==> config.mk <==
export PLATFORM = ihp-sg13g2
export DESIGN_NAME = stream_demux_flat
export DESIGN_NICKNAME = d
export VERILOG_FILES = /design/src/rtl/stream_demux_pkg.sv /design/src/rtl/stream_demux_if.sv /design/src/rtl/demux_slot.sv /design/src/rtl/stream_demux.sv /design/src/flat_wrapper.sv
export SDC_FILE = /design/constraint.sdc
export NUM_CORES = 1
export LEC_CHECK = 0
export ABC_CLOCK_PERIOD_IN_PS = 1700
export BUFFER_PORTS_ARGS = -buffer_cell sg13g2_buf_2
export CAP_MARGIN = 20
export CORE_AREA = 18 18 91 122
export CTS_BUF_LIST = sg13g2_buf_16
export DETAILED_ROUTE_END_ITERATION = 10
export DIE_AREA = 0 0 109 140
export PLACE_DENSITY_LB_ADDON = 0.05
export SYNTH_ARGS = -nofsm -noshare
export SYNTH_HDL_FRONTEND = slang
export SYNTH_SLANG_ARGS = --single-unit
==> constraint.sdc <==
create_clock -name clk -period 1.7 [get_ports clk]
set_clock_uncertainty 0.1 [all_clocks]
set_input_delay 0.17 -clock clk [delete_from_list [all_inputs] [get_ports clk]]
set_output_delay 0.17 -clock clk [all_outputs]
set_load 0.02 [all_outputs]
==> src/rtl/stream_demux_pkg.sv <==
// stream_demux_pkg: shared defaults and helpers for the stream demultiplexer.
//   DATA_W_DEF / NUM_CH_DEF / CNT_W_DEF : default parameter values
//   sel_in_range()                      : true when a select addresses a real channel
package stream_demux_pkg;

  localparam int DATA_W_DEF = 8;
  localparam int NUM_CH_DEF = 4;
  localparam int CNT_W_DEF  = 16;

  function automatic logic sel_in_range(input int sel, input int num_ch);
    return sel < num_ch;
  endfunction

endpackage

==> src/rtl/stream_demux_if.sv <==
// stream_demux_if: producer-side and consumer-side valid/ready bundle.
//   in_*    : single input stream (valid, ready, data, select, broadcast)
//   out_*   : NUM_CH output streams; out_data[k] is channel k, same bit
//             layout as a flat NUM_CH*DATA_W vector ([k*DATA_W +: DATA_W])
//   master  : environment view (drives input stream and out_ready)
//   slave   : demux view
interface stream_demux_if #(
  parameter int DATA_W = 8,
  parameter int NUM_CH = 4
);
  localparam int SEL_W = $clog2(NUM_CH);

  logic                           in_valid;
  logic                           in_ready;
  logic [DATA_W-1:0]              in_data;
  logic [SEL_W-1:0]               in_sel;
  logic                           in_bcast;
  logic [NUM_CH-1:0]              out_valid;
  logic [NUM_CH-1:0]              out_ready;
  logic [NUM_CH-1:0][DATA_W-1:0]  out_data;

  modport master (
    output in_valid, in_data, in_sel, in_bcast, out_ready,
    input  in_ready, out_valid, out_data
  );

  modport slave (
    input  in_valid, in_data, in_sel, in_bcast, out_ready,
    output in_ready, out_valid, out_data
  );
endinterface

==> src/rtl/demux_slot.sv <==
// demux_slot: one-entry output register for a single demux channel.
//   load/load_data : write a new beat (only asserted when free is high)
//   out_ready      : consumer accepts the held beat
//   out_valid/data : held beat; data is kept after a drain, not cleared
//   free           : slot empty or draining this cycle
module demux_slot #(
  parameter int DATA_W = 8
) (
  input  logic              clk,
  input  logic              rst_n,
  input  logic              load,
  input  logic [DATA_W-1:0] load_data,
  input  logic              out_ready,
  output logic              out_valid,
  output logic [DATA_W-1:0] out_data,
  output logic              free
);

  logic              valid_q, valid_d;
  logic [DATA_W-1:0] data_q, data_d;

  assign free = !valid_q || out_ready;

  // A load while draining keeps valid high: back-to-back beats, no bubble.
  always_comb begin
    valid_d = load || (valid_q && !out_ready);
    data_d  = load ? load_data : data_q;
  end

  always_ff @(posedge clk or negedge rst_n) begin
    if (!rst_n) begin
      valid_q <= 1'b0;
      data_q  <= '0;
    end else begin
      valid_q <= valid_d;
      data_q  <= data_d;
    end
  end

  assign out_valid = valid_q;
  assign out_data  = data_q;

endmodule

==> src/rtl/stream_demux.sv <==
// stream_demux: 1-to-NUM_CH valid/ready demultiplexer with a registered slot
// per channel, broadcast, and accounting of beats with an out-of-range select.
//   clk, rst_n : clock, asynchronous active-low reset
//   bus        : stream_demux_if slave (input stream + NUM_CH output streams)
//   err_sel    : one-cycle pulse after a bad-select beat was dropped
//   drop_cnt   : saturating count of dropped beats
module stream_demux
  import stream_demux_pkg::*;
#(
  parameter int DATA_W = DATA_W_DEF,
  parameter int NUM_CH = NUM_CH_DEF,
  parameter int CNT_W  = CNT_W_DEF
) (
  input  logic             clk,
  input  logic             rst_n,
  stream_demux_if.slave    bus,
  output logic             err_sel,
  output logic [CNT_W-1:0] drop_cnt
);

  localparam int SEL_W = $clog2(NUM_CH);

  logic [NUM_CH-1:0]             free;
  logic [NUM_CH-1:0]             load;
  logic [NUM_CH-1:0]             vld;
  logic [NUM_CH-1:0][DATA_W-1:0] dat;
  logic                          sel_ok, in_rdy, fire, drop_fire;
  logic                          err_q, err_d;
  logic [CNT_W-1:0]              drop_q, drop_d;

  assign sel_ok = sel_in_range(32'(bus.in_sel), NUM_CH);

  // Ready never looks at in_valid; a bad select is always sunk.
  always_comb begin
    in_rdy = 1'b1;
    if (!rst_n)            in_rdy = 1'b0;
    else if (bus.in_bcast) in_rdy = &free;
    else if (sel_ok)       in_rdy = free[bus.in_sel];
  end

  assign bus.in_ready = in_rdy;
  assign fire         = bus.in_valid && in_rdy;
  // Broadcast wins over an out-of-range select.
  assign drop_fire    = fire && !bus.in_bcast && !sel_ok;

  for (genvar k = 0; k < NUM_CH; k++) begin : g_ch
    assign load[k] = fire && (bus.in_bcast || (sel_ok && (bus.in_sel == SEL_W'(k))));

    demux_slot #(.DATA_W(DATA_W)) u_slot (
      .clk       (clk),
      .rst_n     (rst_n),
      .load      (load[k]),
      .load_data (bus.in_data),
      .out_ready (bus.out_ready[k]),
      .out_valid (vld[k]),
      .out_data  (dat[k]),
      .free      (free[k])
    );
  end

  assign bus.out_valid = vld;
  assign bus.out_data  = dat;

  always_comb begin
    err_d  = drop_fire;
    drop_d = drop_q;
    if (drop_fire && (drop_q != {CNT_W{1'b1}})) drop_d = drop_q + CNT_W'(1);
  end

  always_ff @(posedge clk or negedge rst_n) begin
    if (!rst_n) begin
      err_q  <= 1'b0;
      drop_q <= '0;
    end else begin
      err_q  <= err_d;
      drop_q <= drop_d;
    end
  end

  assign err_sel  = err_q;
  assign drop_cnt = drop_q;

endmodule

==> src/flat_wrapper.sv <==
// flat-port wrapper written by rule: the top's interface ports become plain ports
module stream_demux_flat import stream_demux_pkg::*;
#(
  parameter int DATA_W = DATA_W_DEF,
  parameter int NUM_CH = NUM_CH_DEF,
  parameter int CNT_W  = CNT_W_DEF
)
  (clk, rst_n, err_sel, drop_cnt, bus_in_valid, bus_in_data, bus_in_sel, bus_in_bcast, bus_out_ready, bus_in_ready, bus_out_valid, bus_out_data);
  stream_demux_if #(.DATA_W(DATA_W), .NUM_CH(NUM_CH)) bus_i ();
  input  logic clk;
  input  logic rst_n;
  output logic err_sel;
  output logic [CNT_W-1:0] drop_cnt;
  input wire logic [$bits(bus_i.in_valid)-1:0] bus_in_valid;
  input wire logic [$bits(bus_i.in_data)-1:0] bus_in_data;
  input wire logic [$bits(bus_i.in_sel)-1:0] bus_in_sel;
  input wire logic [$bits(bus_i.in_bcast)-1:0] bus_in_bcast;
  input wire logic [$bits(bus_i.out_ready)-1:0] bus_out_ready;
  output wire logic [$bits(bus_i.in_ready)-1:0] bus_in_ready;
  output wire logic [$bits(bus_i.out_valid)-1:0] bus_out_valid;
  output wire logic [$bits(bus_i.out_data)-1:0] bus_out_data;
  assign bus_i.in_valid = bus_in_valid;
  assign bus_i.in_data = bus_in_data;
  assign bus_i.in_sel = bus_in_sel;
  assign bus_i.in_bcast = bus_in_bcast;
  assign bus_i.out_ready = bus_out_ready;
  assign bus_in_ready = bus_i.in_ready;
  assign bus_out_valid = bus_i.out_valid;
  assign bus_out_data = bus_i.out_data;
  stream_demux #(.DATA_W(DATA_W), .NUM_CH(NUM_CH), .CNT_W(CNT_W)) u_core (.clk(clk), .rst_n(rst_n), .bus(bus_i), .err_sel(err_sel), .drop_cnt(drop_cnt));
endmodule
==> results.yml <==
status:
  run_status: "finished, final reports clean"
floorplanning:
  std_cell_rows: 27
  core_um2: 7400
  initial_core_utilization: 0.396
  y_dimension_of_the_die_um: 140
  boundaryPins: 72
  chipWidth_um: 109
  die_area_um2: 15300
  tapCellCount: 0
routing:
  drtAntennaViolNets: 0
  drcViolationCount: 0
  routed_wire_length_mm: 5.74
  drtPass1Iterations: 4
  detail_route.iter0.violations: 24
  dr_total_vias: 1050
  routed_wirelength_normalized_by_instance_count_um: 29.3
  drt-vias-per-instance: 5.36
finish:
  final_cells: 196
  num_antenna_cells: 0
  fraction_of_layout_instances_using_a_drive_strength_above_1: 0.352
  num-nets-final: 212
  finalInstanceArea_um2: 3830
  areaGrowthSynthToFinish_pct: 30.9
  postLayoutCoreUtil: 0.518
synth:
  syn-instance-count: 129
  synth.avg_cell_area_um2: 22.7
  synth.top_cells.by_area: "sg13g2_dfrbpq_1 (60%), sg13g2_mux2_1 (20%), sg13g2_buf_1 (5.2%)"
  synth_mux_area_frac: 0.204
  yosys.area.top_type: "sg13g2_dfrbpq_1"
  ys_seq_elements: 36
  ys.warnings.count: 1
  synth_comb_area_leader: "multiplexers"
  synth.top_cell.area_share: 0.602
  parity_gate_share_of_the_synthesized_area_counting_xor_and_xnor_cells: 0
  syn_area_um2: 2930
  yosysUniqueCellTypes: 18
  ys_seq_area_frac: 0.602
  synth_compound_area_frac: 0.0365
  synth-simple-area-share: 0.0632
clock_network:
  cell_chosen_for_the_clock_root: "sg13g2_buf_16"
  cts_max_level: 3
  cts_setup_buffers: 0
  worst_skew_pair.late_latency_ns: 0.16
  tritoncts: "built"
  clock-sinks: 36
  cts_made_buffers: 9
  cts_resized: 0
  path_clk_slew_ns: 0.02
  clk_path_buf_depth: 2
  cts-hold-fix-buffers: 0
power:
  p_total_mw: 3.11
  intPower_mw: 2.47
  p_seq_frac: 0.487
  total_leakage_power_nw: 254
  p_sw_mw: 0.636
  power_density_nw_per_um2: 810
  comb_power_share: 0.174
  sw_frac_of_total: 0.205
  clock_network_fraction_of_total_power: 0.339
  power.ir.vdd_worst_mv: 2.81
timing:
  minimum_period_implied_by_the_final_worst_setup_slack_ns: 1.42
  final_max_slew_viol_count: 0
  relSlewSlack: 0.888
  fmaxAchievable_mhz: 704
  final_period_util: 0.835
  setup_repair_after_global_routing_missed_its_margin: "no"
  layout_setup_ws_ns: 0.280
  setup-tns-final_ns: 0
  hold_viol_final: 0
  setup_viol: 0
  drv_fanout: 0
  worst_hold_slack_ns: 0.105
  max_slew.worst_pin.slew_ns: 0.281
critical_path:
  reg2reg_setup_slack_ns: 0.28
  endpoint_of_the_worst_register_to_register_path: "u_core.g_ch[1].u_slot.out_data[7]$_DFFE_PN0P_"
  cp.required_ns: 1.64
  reg2reg_from: "u_core.g_ch[1].u_slot.out_valid$_DFF_PN0_"
  path_max_fanout: 6
  worst_setup_path_startpoint: "u_core.g_ch[1].u_slot.out_valid$_DFF_PN0_"
  setup.worst_path.end: "u_core.g_ch[1].u_slot.out_data[7]$_DFFE_PN0P_"
  critical_path_class: "flop to flop"
  cp_slowest_stage_delay_ns: 0.25
  crit_path_frequent_cell: "sg13g2_mux2_1"
  critPathSlowestCell: "sg13g2_a221oi_1"
  reg2reg_depth: 6
  setup.worst_path.end_class: "flop"
  critPathLaunchType: "flop"
  crit_path_cell_trace: "nand2b_2, mux2_1, a221oi_1, nand2b_1, buf_2, mux2_1"
  cp.arrival_ns: 1.36
placed_design:
  post_placement_worst_setup_slack_ns: 0.198
  finalWeightedCongestion: 0.525
  placed_instance_count: 183
  port_buffers: 54
  placed_area_um2: 3400
  dp.final_hpwl_mm: 4.68
global_route:
  first_global_vias: 1168
  grt_usage: 0.0538
  grt_overflow: 0
  grt_pass1_wl_mm: 8.53
  grt_antenna_before_repair: 0
  grt_start_max_net_pins: 9
hold_path:
  holdCritPathClass: "primary input to asynchronous set/reset pin"
run:
  cap_viol_max_count: 0
==> logic make-up after synthesis <==
group / after synthesis
buffers and inverters: 28
other: 1
muxes: 33
AOI/OAI and AO/OA: 11
DFF: 36
and+or+nand+nor: 20
==> routing by layer <==
layer   vias to the layer above  global-route usage  routed length [um]
Metal5                        -                   0                   0
Metal4                        0                   0                  44
Metal3                        9              0.0858                2510
Metal2                      477               0.136                3190
Metal1                      564                   -                   -
==> power by group through the flow <==
stage / combinational [mW] / clock, mW / sequential [mW]
after floorplan: 0.198 / 0 / 1.63
after global placement: 0.545 / 0 / 1.52
after detailed placement: 0.547 / 0 / 1.52
after CTS: 0.550 / 1.07 / 1.52
after global routing: 0.582 / 1.10 / 1.54
final: 0.540 / 1.05 / 1.51
==> synthesized netlist by cell type <==
cell type and number:
sg13g2_nand2b_1 8, sg13g2_o21ai_1 3, sg13g2_nand2b_2 2, sg13g2_nor2b_1 2
sg13g2_inv_1 2, sg13g2_buf_8 4, sg13g2_dfrbpq_1 36, sg13g2_and2_1 2
sg13g2_buf_2 1, sg13g2_a21oi_1 6, sg13g2_nand4_1 1, sg13g2_a221oi_1 1
sg13g2_mux2_1 33, sg13g2_nand2_1 4, sg13g2_nor2_1 1, sg13g2_buf_1 21
sg13g2_a22oi_1 1, sg13g2_tielo 1
==> state kept, by name, summed over array words and instances, names as in the netlist <==
name and cells:
u_core.g_ch.u_slot.out_data 32, u_core.g_ch.u_slot.out_valid 4
==> worst min path at each step <==
stage                                                               end  slack, ns  cells after the start
after global placement    u_core.g_ch[2].u_slot.out_data[6]$_DFFE_PN0P_       0.21                      1
final                         u_core.g_ch[0].u_slot.out_valid$_DFF_PN0_       0.11                      1
after global routing          u_core.g_ch[0].u_slot.out_valid$_DFF_PN0_       0.10                      1
after CTS                     u_core.g_ch[0].u_slot.out_valid$_DFF_PN0_       0.10                      1
after floorplan           u_core.g_ch[0].u_slot.out_data[0]$_DFFE_PN0P_       0.17                      0
after detailed placement      u_core.g_ch[1].u_slot.out_valid$_DFF_PN0_       0.21                      2
==> layout by cell type (no fill, tap or decap), drive strengths merged <==
master	count
tielo	17
nand2b	10
a221oi	1
nor2b	2
mux2	33
o21ai	3
nor2	1
nand4	1
nand2	4
a22oi	1
a21oi	6
and2	2
inv	6
dfrbpq	36
buf	73
==> area by class of cell <==
type | instances | area, um^2
clock buffers | 9 | 408
clock inverters | 4 | 21.8
fillers | 408 | 3570
inverters | 2 | 10.9
multi-input cells | 64 | 891
flip-flops and latches | 36 | 1760
tie cells | 17 | 123
repair buffers | 64 | 613
==> critical path, delay by kind of cell, from the launching register on <==
kind	cells	cell delay [ns]
AOI/OAI and AO/OA	1	0.25
buffers and inverters	1	0.16
DFF	1	0.20
muxes	2	0.29
and+or+nand+nor	2	0.30
Note: power is estimated with default switching activity, not from simulation.
